### src/rtl/misc_v_pkg.sv
`default_nettype none
// ============================================================================
// Package : misc_v_pkg
// Brief   : Shared widths and ALU opcode encodings for the operand stage.
// Rev     : 1.0  initial release
// ============================================================================
package misc_v_pkg;

   localparam int DATA_W     = 16;
   localparam int REG_ADDR_W = 3;
   localparam int IMM_W      = 6;

   localparam logic [2:0] OP_NOOP    = 3'd0;
   localparam logic [2:0] OP_ADD     = 3'd1;
   localparam logic [2:0] OP_SUB     = 3'd2;
   localparam logic [2:0] OP_OR      = 3'd3;
   localparam logic [2:0] OP_AND     = 3'd4;
   localparam logic [2:0] OP_ILLEGAL = 3'd5;
   localparam logic [2:0] OP_SHL     = 3'd6;
   localparam logic [2:0] OP_SHR     = 3'd7;

   // Only real ALU operations with a non-zero destination update the register file.
   function automatic logic op_writes(input logic [2:0] op, input logic rd_nonzero);
      return (op != OP_NOOP) && (op != OP_ILLEGAL) && rd_nonzero;
   endfunction

endpackage
`default_nettype wire

### src/rtl/alu_hazard_unit.sv
`default_nettype none
// ============================================================================
// Module : alu_hazard_unit
// Brief  : Compares incoming sources against the two in-flight destinations
//          and produces the stall request and per-operand forward selects.
// Config : ALU_OPERAND_FWD_EN enables forwarding of S2 hits from ALU_RESULT.
// Rev    : 1.0  initial release
// ============================================================================
module alu_hazard_unit #(
   parameter int REG_ADDR_W = misc_v_pkg::REG_ADDR_W
) (
   input  logic [REG_ADDR_W-1:0] i_rs1_id,
   input  logic [REG_ADDR_W-1:0] i_rs2_id,
   input  logic                  i_use_imm,
   input  logic [REG_ADDR_W-1:0] i_s1_rd,
   input  logic                  i_s1_writes,
   input  logic [REG_ADDR_W-1:0] i_s2_rd,
   input  logic                  i_s2_writes,
   output logic                  o_hazard,
   output logic                  o_fwd_rs1,
   output logic                  o_fwd_rs2
);

   logic w_s1_live;
   logic w_s2_live;
   logic w_s1_rs1;
   logic w_s1_rs2;
   logic w_s2_rs1;
   logic w_s2_rs2;

   // Register 0 is hardwired zero, so a slot targeting it never holds a pending value.
   assign w_s1_live = i_s1_writes && (i_s1_rd != '0);
   assign w_s2_live = i_s2_writes && (i_s2_rd != '0);

   assign w_s1_rs1 = w_s1_live && (i_s1_rd == i_rs1_id);
   assign w_s1_rs2 = w_s1_live && !i_use_imm && (i_s1_rd == i_rs2_id);
   assign w_s2_rs1 = w_s2_live && (i_s2_rd == i_rs1_id);
   assign w_s2_rs2 = w_s2_live && !i_use_imm && (i_s2_rd == i_rs2_id);

`ifdef ALU_OPERAND_FWD_EN
   assign o_hazard  = w_s1_rs1 || w_s1_rs2;
   assign o_fwd_rs1 = w_s2_rs1;
   assign o_fwd_rs2 = w_s2_rs2;
`else
   // Without forwarding the op waits until the register file holds the result.
   assign o_hazard  = w_s1_rs1 || w_s1_rs2 || w_s2_rs1 || w_s2_rs2;
   assign o_fwd_rs1 = 1'b0;
   assign o_fwd_rs2 = 1'b0;
`endif

endmodule
`default_nettype wire

### src/rtl/alu_operand_stage.sv
`default_nettype none
// ============================================================================
// Module : alu_operand_stage
// Brief  : Operand capture and issue stage ahead of the registered 16-bit ALU,
//          with RAW hazard bubbles and optional result forwarding.
// Config : define ALU_OPERAND_FWD_EN to forward ALU_RESULT on S2 hits.
// Rev    : 1.0  initial release
// ============================================================================
module alu_operand_stage #(
   parameter int DATA_W     = misc_v_pkg::DATA_W,
   parameter int REG_ADDR_W = misc_v_pkg::REG_ADDR_W,
   parameter int IMM_W      = misc_v_pkg::IMM_W
) (
   input  logic                  CLK,
   input  logic                  RST,
   input  logic                  IN_VALID,
   output logic                  IN_READY,
   input  logic [2:0]            IN_OP,
   input  logic [REG_ADDR_W-1:0] IN_RS1_ID,
   input  logic [REG_ADDR_W-1:0] IN_RS2_ID,
   input  logic [REG_ADDR_W-1:0] IN_RD_ID,
   input  logic [DATA_W-1:0]     IN_RS1_DATA,
   input  logic [DATA_W-1:0]     IN_RS2_DATA,
   input  logic [IMM_W-1:0]      IN_IMM,
   input  logic                  IN_USE_IMM,
   input  logic [DATA_W-1:0]     ALU_RESULT,
   output logic [DATA_W-1:0]     FIRST_OPERAND,
   output logic [DATA_W-1:0]     SECOND_OPERAND,
   output logic [2:0]            ALU_OP,
   output logic [REG_ADDR_W-1:0] OUT_RD_ID,
   output logic                  OUT_WRITES,
   output logic                  ILLEGAL_OP,
   output logic [15:0]           BUBBLE_COUNT
);
   import misc_v_pkg::*;

   logic [DATA_W-1:0]     r_first;
   logic [DATA_W-1:0]     r_second;
   logic [2:0]            r_alu_op;
   logic [REG_ADDR_W-1:0] r_s1_rd;
   logic                  r_s1_writes;
   logic [REG_ADDR_W-1:0] r_s2_rd;
   logic                  r_s2_writes;
   logic                  r_illegal;
   logic [15:0]           r_bubble_count;

   logic                  w_hazard;
   logic                  w_fwd_rs1;
   logic                  w_fwd_rs2;
   logic                  w_take;
   logic                  w_illegal;
   logic [2:0]            w_alu_op;
   logic                  w_writes;
   logic [DATA_W-1:0]     w_imm_ext;
   logic [DATA_W-1:0]     w_first;
   logic [DATA_W-1:0]     w_second;

   alu_hazard_unit #(
      .REG_ADDR_W (REG_ADDR_W)
   ) u_hazard (
      .i_rs1_id    (IN_RS1_ID),
      .i_rs2_id    (IN_RS2_ID),
      .i_use_imm   (IN_USE_IMM),
      .i_s1_rd     (r_s1_rd),
      .i_s1_writes (r_s1_writes),
      .i_s2_rd     (r_s2_rd),
      .i_s2_writes (r_s2_writes),
      .o_hazard    (w_hazard),
      .o_fwd_rs1   (w_fwd_rs1),
      .o_fwd_rs2   (w_fwd_rs2)
   );

   assign IN_READY  = !RST && !w_hazard;
   assign w_take    = IN_VALID && IN_READY;

   // Illegal opcodes still flow through, but as a non-writing noop.
   assign w_illegal = (IN_OP == OP_ILLEGAL);
   assign w_alu_op  = w_illegal ? OP_NOOP : IN_OP;
   assign w_writes  = op_writes(IN_OP, IN_RD_ID != '0);

   assign w_imm_ext = {{(DATA_W-IMM_W){IN_IMM[IMM_W-1]}}, IN_IMM};
   assign w_first   = w_fwd_rs1 ? ALU_RESULT : IN_RS1_DATA;
   assign w_second  = IN_USE_IMM ? w_imm_ext
                    : (w_fwd_rs2 ? ALU_RESULT : IN_RS2_DATA);

   always_ff @(posedge CLK) begin
      if (RST) begin
         r_first        <= '0;
         r_second       <= '0;
         r_alu_op       <= OP_NOOP;
         r_s1_rd        <= '0;
         r_s1_writes    <= 1'b0;
         r_s2_rd        <= '0;
         r_s2_writes    <= 1'b0;
         r_illegal      <= 1'b0;
         r_bubble_count <= '0;
      end else begin
         r_s2_rd     <= r_s1_rd;
         r_s2_writes <= r_s1_writes;
         if (w_take) begin
            r_first     <= w_first;
            r_second    <= w_second;
            r_alu_op    <= w_alu_op;
            r_s1_rd     <= IN_RD_ID;
            r_s1_writes <= w_writes;
            r_illegal   <= w_illegal;
         end else begin
            r_first     <= '0;
            r_second    <= '0;
            r_alu_op    <= OP_NOOP;
            r_s1_rd     <= '0;
            r_s1_writes <= 1'b0;
            r_illegal   <= 1'b0;
         end
         // Only stalls of a real offered op count as inserted bubbles.
         if (IN_VALID && w_hazard && (r_bubble_count != 16'hFFFF)) begin
            r_bubble_count <= r_bubble_count + 16'd1;
         end
      end
   end

   assign FIRST_OPERAND  = r_first;
   assign SECOND_OPERAND = r_second;
   assign ALU_OP         = r_alu_op;
   assign OUT_RD_ID      = r_s1_rd;
   assign OUT_WRITES     = r_s1_writes;
   assign ILLEGAL_OP     = r_illegal;
   assign BUBBLE_COUNT   = r_bubble_count;

endmodule
`default_nettype wire

### config.mk
export PLATFORM = asap7
export DESIGN_NAME = alu_operand_stage
export DESIGN_NICKNAME = d
export VERILOG_FILES = /design/src/rtl/misc_v_pkg.sv /design/src/rtl/alu_hazard_unit.sv /design/src/rtl/alu_operand_stage.sv
export SDC_FILE = /design/constraint.sdc
export NUM_CORES = 1
export LEC_CHECK = 0
export BUFFER_PORTS_ARGS = -buffer_cell BUFx3_ASAP7_75t_R
export CELL_PAD_IN_SITES_DETAIL_PLACEMENT = 0
export CELL_PAD_IN_SITES_GLOBAL_PLACEMENT = 2
export CORE_MARGIN = 2
export CORE_UTILIZATION = 30
export CORNER = TC
export DETAILED_ROUTE_END_ITERATION = 10
export PLACE_DENSITY_LB_ADDON = 0.1
export SYNTH_ARGS = -nofsm -noshare
export SYNTH_HDL_FRONTEND = slang
export SYNTH_SLANG_ARGS = --single-unit
### constraint.sdc
# times in ps, capacitances in fF
create_clock -name CLK -period 558 [get_ports CLK]
set_input_delay 111.6 -clock CLK [delete_from_list [all_inputs] [get_ports CLK]]
set_output_delay 111.6 -clock CLK [all_outputs]
set_load 10 [all_outputs]
==> results.py, run 1 <==
metrics = {
    "power_and_ir_drop": {
        "finalPower_w": 0.000294,
        "power.leakage_nw": 49.6,
        "power_density_mw_per_mm2": 5850,
        "vdd_drop_max_mv": 2.19,
    },
    "route": {
        "dr.pass1.iters": 2,
        "vias": 2666,
        "drt_iter0_markers": 19,
        "drcViolationCount": 0,
        "wl_m3_um": 331,
        "ant_nets": 0,
        "via_per_inst": 5.47,
        "wire_per_inst_um": 1.77,
        "m2_length_um": 335,
        "wirelength_um": 863,
        "routed-wl-m4_um": 122,
    },
    "timing": {
        "finalSetupViolations": 0,
        "fin_crit_ps": 445,
        "finalSetupTns_ps": 0,
        "timing_max_transition_violations_final": 0,
        "min_period_over_period": 0.797,
        "fin_skew_ps": 3.45,
        "max_freq_mhz": 2250,
        "timing.slew.headroom": 0.664,
        "hold_viol_final": 0,
        "worst_pin_slew_ps": 108,
        "grt_setup_unrepaired": "no",
    },
    "synthesis": {
        "synth_warnings": 1,
        "synth_area_leader_cell": "DFFHQNx1",
        "synthDistinctLibCells": 24,
        "synth-simple-area-share": 0.241,
        "netlist_instances": 289,
        "netlist.area_leader.share": 0.475,
        "ys_seq_area_frac": 0.475,
        "avgSynthCellArea_um2": 0.127,
        "async_flop_share": 0,
        "syn_area_um2": 36.8,
        "synth_top_cells_by_area": "DFFHQNx1 48%, AND2x2 11%, INVx1 7.4%",
        "synth-xor-area-share": 0.0567,
        "syn-num-nets": 359,
        "synthAdderAreaFrac": 0,
        "synth_comb_area_leader": "simple AND/OR/NAND/NOR gates",
        "synth_ff_type": "DFFHQNx1",
        "synthTopCellsByCount": "62 x INVx1, 60 x DFFHQNx1, 47 x AND2x2, 23 x AO21x1, 13 x OR3x1",
        "yosysMostFrequentCell": "INVx1",
        "synth_compound_area_frac": 0.135,
        "yosys_register_bits": 60,
    },
    "worst_setup_path": {
        "critPathLaunchType": "flip-flop",
        "reg2reg_slack_ps": 187,
        "crit_type": "reg -> out",
        "cp-startpoint": "OUT_RD_ID[0]",
        "setup.worst_path.end": "IN_READY",
        "critPathRequiredTime_ps": 446,
        "crit_path_end_kind": "primary output",
        "crit_arrival_ps": 333,
        "rr_endpoint": "BUBBLE_COUNT[13]",
        "path_max_fanout": 5,
        "r2r-start": "BUBBLE_COUNT[3]",
        "ff2ff_path_depth": 6,
    },
    "worst_hold_path": {
        "hold_path.class": "reg -> reg",
    },
    "floorplanning": {
        "core-area_um2": 119,
        "die_w_um": 15.1,
        "die_h_um": 15.1,
        "rows": 40,
        "ioPinCount": 127,
        "die_area_um2": 227,
        "start_util": 0.309,
    },
    "clocking": {
        "cts_root_buffer": "BUFx4",
        "clk_pin_slew_ps": 20,
        "numCtsBuffers": 9,
        "clock_path_buffers": 2,
        "clkLatencyLatePin_ps": 61,
        "clock_sinks": 60,
        "tritoncts": "built",
        "ctsHoldBuffers": 0,
        "cts_setup_buffers": 0,
        "cts_resized": 0,
        "h-tree-depth": 3,
    },
    "placed_design": {
        "place_congestion": 0.525,
        "dp_hpwl_um": 697,
        "io_buffer_count": 110,
    },
    "finish": {
        "drive_above_1_share": 0.504,
        "antenna_cells": 0,
        "nNetsFinal": 472,
        "syn2layout_area_growth_pct": 36.6,
    },
    "global_route": {
        "grt-ovfl-total": 0,
        "grt_pass1_wl_um": 1330,
        "grt_max_degree": 27,
        "grt_usage": 0.0471,
        "first_global_vias": 2611,
    },
    "run_status": {
        "status": "finished, final reports clean",
    },
    "job": {
        "maxCapViolations": 0,
    },
}
[kinds of logic (layout without fill, tap and decap cells)]
logic type | Yosys count | in the layout
compound gates | 47 | 47
xor+xnor | 13 | 13
buf+inv | 71 | 189
flops | 60 | 60
simple gates | 98 | 98
[stage by stage]
stage,worst slack [ps],instance area (µm²),utilization,hold slack [ps],std cells
after floorplan,166,36.8,-,54.2,289
after global placement,128,48.2,0.405,55.9,471
after detailed placement,129,48.2,0.405,56.4,471
after CTS,109,50.3,0.423,56.5,487
after global routing,99.8,50.3,0.423,58.3,487
final,113,50.3,0.423,56.4,487
[layer usage]
layer / GRT usage / up-vias / share of wire
M7: 0 / - / 0
M3: 0.0757 / 166 / 0.38
M4: 0.0393 / 70 / 0.14
M6: 0 / 0 / 0
M1: - / 1138 / -
M5: 0.0326 / 0 / 0.086
M2: 0.0892 / 1292 / 0.39
[registers in the layout (all words and copies together) (netlist names)]
register        cells
ILLEGAL_OP          1
ALU_OP              3
r_s2_writes         1
BUBBLE_COUNT       16
OUT_RD_ID           3
FIRST_OPERAND      16
OUT_WRITES          1
SECOND_OPERAND     16
r_s2_rd             3
[where the power goes]
| part | internal [W] | switching [W] |
|---|---|---|
| logic | 0.0000219 | 0.0000247 |
| registers | 0.000131 | 0.00000172 |
| clock network | 0.0000686 | 0.0000462 |
| total | 0.000221 | 0.0000727 |
[layout by cell type (no fill, tap or decap), types with 2 or more instances in the layout]
| cell type | count |
|---|---|
| AND2x2 | 47 |
| AND3x1 | 10 |
| AO21x1 | 23 |
| AOI21x1 | 2 |
| BUFx10 | 5 |
| BUFx3 | 111 |
| BUFx4 | 9 |
| DFFHQNx1 | 60 |
| INVx1 | 62 |
| NAND2x1 | 2 |
| NOR2x1 | 7 |
| OA211x2 | 8 |
| OA21x2 | 3 |
| OAI21x1 | 8 |
| OR2x2 | 4 |
| OR3x1 | 13 |
| OR4x1 | 10 |
| OR5x1 | 2 |
| XNOR2x2 | 12 |
[critical path, cell delays in order (launching register included)]
cell      delay [ps]
DFFHQNx1          72
XNOR2x2           43
OR4x1             41
AND2x2            22
OA33x2            40
AND2x2            21
BUFx3             29
[worst min-delay path by stage]
stage,start,end,slack [ps],cells past startpoint
final,BUBBLE_COUNT[15],BUBBLE_COUNT[15],56,1
after detailed placement,BUBBLE_COUNT[15],BUBBLE_COUNT[15],56,1
after CTS,BUBBLE_COUNT[15],BUBBLE_COUNT[15],56,1
after global placement,BUBBLE_COUNT[15],BUBBLE_COUNT[15],56,1
after global routing,BUBBLE_COUNT[15],BUBBLE_COUNT[15],58,1
after floorplan,BUBBLE_COUNT[15],BUBBLE_COUNT[15],54,1
[cell type report]
class                           count  area, µm²
Fill cell                         661       68.7
Sequential cell                    60       17.5
Multi-Input combinational cell    158       15.9
Timing Repair Buffer              111       9.71
Inverter                           62       2.71
Tap cell                           80       2.33
Clock buffer                       15       2.01
Clock inverter                      1     0.0729
(Power assumes the default switching activity.)
==> run 2, diff against run 1 <==
--- a/config.mk
+++ b/config.mk
@@ -5,6 +5,7 @@
 export SDC_FILE = /design/constraint.sdc
 export NUM_CORES = 1
 export LEC_CHECK = 0
+export ABC_AREA = 1
 export BUFFER_PORTS_ARGS = -buffer_cell BUFx3_ASAP7_75t_R
 export CELL_PAD_IN_SITES_DETAIL_PLACEMENT = 0
 export CELL_PAD_IN_SITES_GLOBAL_PLACEMENT = 2
==> constraint.sdc (replaced) <==
# times in ps, capacitances in fF
create_clock -name CLK -period 410 [get_ports CLK]
set_input_delay 82 -clock CLK [delete_from_list [all_inputs] [get_ports CLK]]
set_output_delay 82 -clock CLK [all_outputs]
set_load 10 [all_outputs]
==> results.py, run 2 <==
metrics = {
    "run_status": {
        "status": "finished, final reports clean",
    },
    "worst_setup_path": {
        "critPathRequiredTime_ps": 328,
        "crit_chain": "XOR2x2, NAND2x1, NOR2x1, OAI21x1, AND2x2, NAND2x1, INVx1, BUFx3",
        "crit_type": "reg -> out",
        "critical-path-top-delay-family": "flip-flops",
        "crit_path_end_kind": "primary output",
        "critPathLaunchType": "flip-flop",
        "path_buf_inv": 2,
        "crit_slowest_cell": "DFFHQNx1",
        "path_max_fanout": 5,
        "crit_path_frequent_cell": "NAND2x1",
        "crit_arrival_ps": 308,
        "critPathMaxStageDelay_ps": 78,
    },
    "power_and_ir_drop": {
        "power.leakage_nw": 56.2,
        "vdd_drop_max_mv": 1.77,
        "finalPower_w": 0.000421,
        "combinationalPowerShare": 0.161,
        "switching_share": 0.251,
        "seq_power_share": 0.429,
        "power.switching_w": 0.000106,
        "clockPowerShare": 0.411,
        "p_int_w": 0.000315,
        "power_density_mw_per_mm2": 7270,
    },
    "route": {
        "vias": 2872,
        "dr.pass1.iters": 2,
        "drcViolationCount": 0,
        "drt_iter0_markers": 18,
        "ant_nets": 0,
        "via_per_inst": 5.36,
        "wire_per_inst_um": 1.84,
        "wirelength_um": 988,
    },
    "synthesis": {
        "netlist.area_leader.share": 0.393,
        "synth_compound_area_frac": 0.142,
        "synth-simple-area-share": 0.283,
        "synth_area_leader_cell": "DFFHQNx1",
        "synth_top_cells_by_area": "DFFHQNx1 39%, AND2x2 7.1%, NAND3x1 5.8%",
        "avgSynthCellArea_um2": 0.135,
        "synth-xor-area-share": 0.0731,
        "syn_area_um2": 44.5,
        "synth_warnings": 1,
        "synthDistinctLibCells": 30,
        "synth_comb_area_leader": "simple AND/OR/NAND/NOR gates",
        "yosys_register_bits": 60,
        "yosysMostFrequentCell": "DFFHQNx1",
        "ys_seq_area_frac": 0.393,
        "netlist_instances": 330,
        "synth_ff_type": "DFFHQNx1",
        "synthAdderAreaFrac": 0,
        "async_flop_share": 0,
        "synthTopCellsByCount": "60 x DFFHQNx1, 56 x INVx1, 36 x AND2x2, 20 x OAI21x1, 19 x AOI21x1",
        "syn-num-nets": 400,
    },
    "global_route": {
        "grt_usage": 0.0478,
        "grt_pass1_wl_um": 1520,
        "grt_max_degree": 22,
        "grt-ovfl-total": 0,
        "first_global_vias": 2904,
    },
    "clocking": {
        "cts_root_buffer": "BUFx4",
        "cts_setup_buffers": 0,
        "ctsHoldBuffers": 0,
        "tritoncts": "built",
        "clk_pin_slew_ps": 21,
        "numCtsBuffers": 9,
        "clock_sinks": 60,
        "clock_path_buffers": 2,
        "clkLatencyLatePin_ps": 63,
        "cts_resized": 0,
        "h-tree-depth": 3,
    },
    "placed_design": {
        "place_congestion": 0.538,
        "io_buffer_count": 110,
        "dp_hpwl_um": 790,
    },
    "floorplanning": {
        "die_h_um": 16.2,
        "core-area_um2": 144,
        "ioPinCount": 127,
        "rows": 44,
        "die_area_um2": 262,
        "start_util": 0.309,
        "die_w_um": 16.2,
    },
    "timing": {
        "fin_skew_ps": 3.58,
        "timing_max_transition_violations_final": 0,
        "timing.slew.headroom": 0.648,
        "min_period_over_period": 0.950,
        "finalSetupViolations": 0,
        "worst_pin_slew_ps": 112,
        "fin_crit_ps": 390,
        "grt_setup_unrepaired": "no",
        "hold_viol_final": 0,
        "finalSetupTns_ps": 0,
        "max_freq_mhz": 2570,
    },
    "finish": {
        "nNetsFinal": 513,
        "layout.cells.most_common_list": "112 x BUFx3, 60 x DFFHQNx1, 56 x INVx1, 36 x AND2x2, 20 x OAI21x1",
        "drive_above_1_share": 0.482,
        "final_common_cell": "BUFx3",
        "syn2layout_area_growth_pct": 30.4,
        "antenna_cells": 0,
    },
    "job": {
        "maxCapViolations": 0,
    },
    "worst_hold_path": {
        "hold_path.class": "in -> reg",
    },
}
## run 2: area by class of cell
type / count / area, µm²
timing repair buffer: 114 / 10.1
sequential: 60 / 17.5
clock buffer: 16 / 2.32
multi-input combinational: 189 / 22.2
inverter: 69 / 3.34
tap: 88 / 2.57
fill: 764 / 85.7
## run 2: path summary, 6_finish.rpt
kind,slack (ps),endpoint,depth (start not counted),startpoint
worst max-delay path,20,IN_READY,8,OUT_RD_ID[2]
worst min-delay path,35,FIRST_OPERAND[4],2,IN_RS1_DATA[4]
worst max register to register,93,ALU_OP[1],9,OUT_RD_ID[2]
worst min register to register,58,r_s2_writes,1,OUT_WRITES
## run 2: kinds of logic after synthesis
logic type,count (synthesis)
xor+xnor,20
buf+inv,81
compound gates,59
simple gates,110
flops,60
## run 2: power by group through the flow
stage,sequential (W),clock [W],combinational (W)
2_1_floorplan,0.000187,0,0.0000452
3_3_place_gp,0.000187,0,0.0000684
3_5_place_dp,0.000187,0,0.0000685
4_1_cts,0.000181,0.000177,0.0000686
5_1_grt,0.000181,0.000183,0.0000704
6_report,0.000181,0.000173,0.0000676
## run 2: routing by layer
| layer | wire [µm] | global-route usage | vias up |
|---|---|---|---|
| M7 | 0 | 0 | - |
| M6 | 0 | 0 | 4 |
| M5 | 107 | 0.0369 | 6 |
| M4 | 141 | 0.0414 | 83 |
| M3 | 407 | 0.0822 | 161 |
| M2 | 331 | 0.0792 | 1398 |
| M1 | - | - | 1220 |
## run 2: stage by stage
step / worst slack [ps] / instances / hold slack (ps) / utilization / cell area, µm²
final: 20.5 / 536 / 35.5 / 0.403 / 58.0
after global routing: 6.70 / 536 / 30.2 / 0.403 / 58.0
after CTS: 16.2 / 536 / 32.7 / 0.403 / 58.0
after detailed placement: 53.2 / 520 / 58.8 / 0.387 / 55.7
after global placement: 52.3 / 520 / 58.7 / 0.387 / 55.7
after floorplan: 79.0 / 330 / 56.7 / - / 44.5
==> run 3, diff against run 2 <==
--- a/config.mk
+++ b/config.mk
@@ -14,6 +14,7 @@
 export CORNER = TC
 export DETAILED_ROUTE_END_ITERATION = 10
 export PLACE_DENSITY_LB_ADDON = 0.1
+export RECOVER_POWER = 50
 export SYNTH_ARGS = -nofsm -noshare
 export SYNTH_HDL_FRONTEND = slang
 export SYNTH_SLANG_ARGS = --single-unit
==> results.py, run 3 (same netlist as run 2, synthesis figures left out) <==
metrics = {
    "run_status": {
        "status": "finished, final reports clean",
    },
    "power_and_ir_drop": {
        "combinationalPowerShare": 0.156,
        "vdd_drop_max_mv": 1.93,
        "power.leakage_nw": 53.1,
        "power.switching_w": 0.000106,
        "power_density_mw_per_mm2": 7340,
        "seq_power_share": 0.431,
        "p_int_w": 0.000313,
        "switching_share": 0.252,
        "clockPowerShare": 0.413,
        "finalPower_w": 0.000419,
    },
    "finish": {
        "regArea_um2": 17.5,
        "fin_area_um2": 57.0,
        "antenna_cells": 0,
        "nNetsFinal": 513,
        "fill_cells": 792,
        "multi_input_area_um2": 22.0,
        "layout.cells.most_common_list": "62 x BUFx3, 60 x DFFHQNx1, 58 x INVx1, 50 x BUFx2, 36 x AND2x2",
        "final_common_cell": "BUFx3",
        "drive_above_1_share": 0.475,
        "syn2layout_area_growth_pct": 28.3,
    },
    "timing": {
        "grt_setup_unrepaired": "no",
        "fin_skew_ps": 3.49,
        "min_period_over_period": 0.940,
        "finalSetupTns_ps": 0,
        "max_freq_mhz": 2600,
        "timing_max_transition_violations_final": 0,
        "worst_pin_slew_ps": 175,
        "hold_viol_final": 0,
        "timing.slew.headroom": 0.454,
        "fin_crit_ps": 385,
        "finalSetupViolations": 0,
        "hold_slack_ps": 35.5,
    },
    "floorplanning": {
        "rows": 44,
        "ioPinCount": 127,
        "start_util": 0.309,
        "die_h_um": 16.2,
        "die_w_um": 16.2,
        "core-area_um2": 144,
        "die_area_um2": 262,
    },
    "clocking": {
        "numCtsBuffers": 9,
        "cts_setup_buffers": 0,
        "ctsHoldBuffers": 0,
        "h-tree-depth": 3,
        "cts_resized": 0,
        "cts_root_buffer": "BUFx4",
        "clk_pin_slew_ps": 21,
        "tritoncts": "built",
        "clock_path_buffers": 2,
        "clock_sinks": 60,
        "clkLatencyLatePin_ps": 63,
    },
    "worst_setup_path": {
        "r2r-start": "OUT_RD_ID[2]",
        "path_buf_inv": 2,
        "crit_chain": "XOR2x2, NAND2x1, NOR2x1, OAI21x1, AND2x2, NAND2x1, INVx1, BUFx3",
        "crit_type": "reg -> out",
        "crit_slowest_cell": "DFFHQNx1",
        "critPathRequiredTime_ps": 328,
        "crit_arrival_ps": 303,
        "ff2ff_path_depth": 9,
        "critical-path-top-delay-family": "flip-flops",
        "crit_path_end_kind": "primary output",
        "path_max_fanout": 5,
        "reg2reg_slack_ps": 82,
        "critPathLaunchType": "flip-flop",
        "critPathMaxStageDelay_ps": 78,
        "crit_path_frequent_cell": "NAND2x1",
        "rr_endpoint": "ALU_OP[1]",
        "cp-startpoint": "OUT_RD_ID[2]",
    },
    "global_route": {
        "grt_max_degree": 22,
        "first_global_vias": 2904,
        "grt_usage": 0.0478,
        "grt-ovfl-total": 0,
        "grt_pass1_wl_um": 1520,
    },
    "worst_hold_path": {
        "hold_depth": 2,
        "hold_end": "FIRST_OPERAND[4]",
        "hold_path.class": "in -> reg",
        "hp-start": "IN_RS1_DATA[4]",
    },
    "route": {
        "wirelength_um": 988,
        "wire_per_inst_um": 1.84,
        "via_per_inst": 5.35,
        "vias": 2866,
        "wl_m3_um": 410,
        "dr.pass1.iters": 3,
        "m2_length_um": 333,
        "drt_iter0_markers": 20,
        "routed-wl-m4_um": 138,
        "ant_nets": 0,
        "drcViolationCount": 0,
    },
    "placed_design": {
        "dp_hpwl_um": 790,
        "postPlaceCellArea_um2": 55.7,
        "place_congestion": 0.538,
        "io_buffer_count": 110,
    },
    "job": {
        "maxCapViolations": 0,
    },
}
## run 3: routing by layer
layer / share of wire / track usage
M7: 0 / 0
M6: 0 / 0
M5: 0.11 / 0.0369
M4: 0.14 / 0.0414
M3: 0.41 / 0.0822
M2: 0.34 / 0.0792
## run 3: worst max-delay path by stage
stage	cells after the start	endpoint	slack (ps)
2_1_floorplan	8	IN_READY	79
3_3_place_gp	10	IN_READY	52
3_5_place_dp	10	IN_READY	53
4_1_cts	8	IN_READY	16
5_1_grt	8	IN_READY	11
6_report	8	IN_READY	25
## run 3: worst register-to-register path: stages (launching register included)
cell and delay (ps):
DFFHQNx1 78, XOR2x2 42, NAND2x1 12, NOR2x1 15
OAI21x1 17, AND2x2 27, NAND3x1 26, INVx3 39
BUFx6f 36, AND2x2 24
## run 3: stage by stage
step / utilization / instances / setup slack (ps)
finish: 0.397 / 536 / 24.7
global route: 0.397 / 536 / 11.3
floorplan: - / 330 / 79.0
detailed placement: 0.387 / 520 / 53.2
global placement: 0.387 / 520 / 52.3
CTS: 0.403 / 536 / 16.2
## run 3: layout make-up
type	instances	area share
clock buffer	16	0.0406
inverter	69	0.0573
multi-input combinational	189	0.386
sequential	60	0.307
tap	88	0.0450
timing repair buffer	114	0.164
## run 3: power by group through the flow
| stage | clock network (W) | registers, W | logic (W) |
|---|---|---|---|
| floorplan | 0 | 0.000187 | 0.0000452 |
| detailed placement | 0 | 0.000187 | 0.0000685 |
| CTS | 0.000177 | 0.000181 | 0.0000686 |
| global placement | 0 | 0.000187 | 0.0000684 |
| finish | 0.000173 | 0.000181 | 0.0000653 |
| global route | 0.000183 | 0.000181 | 0.0000680 |
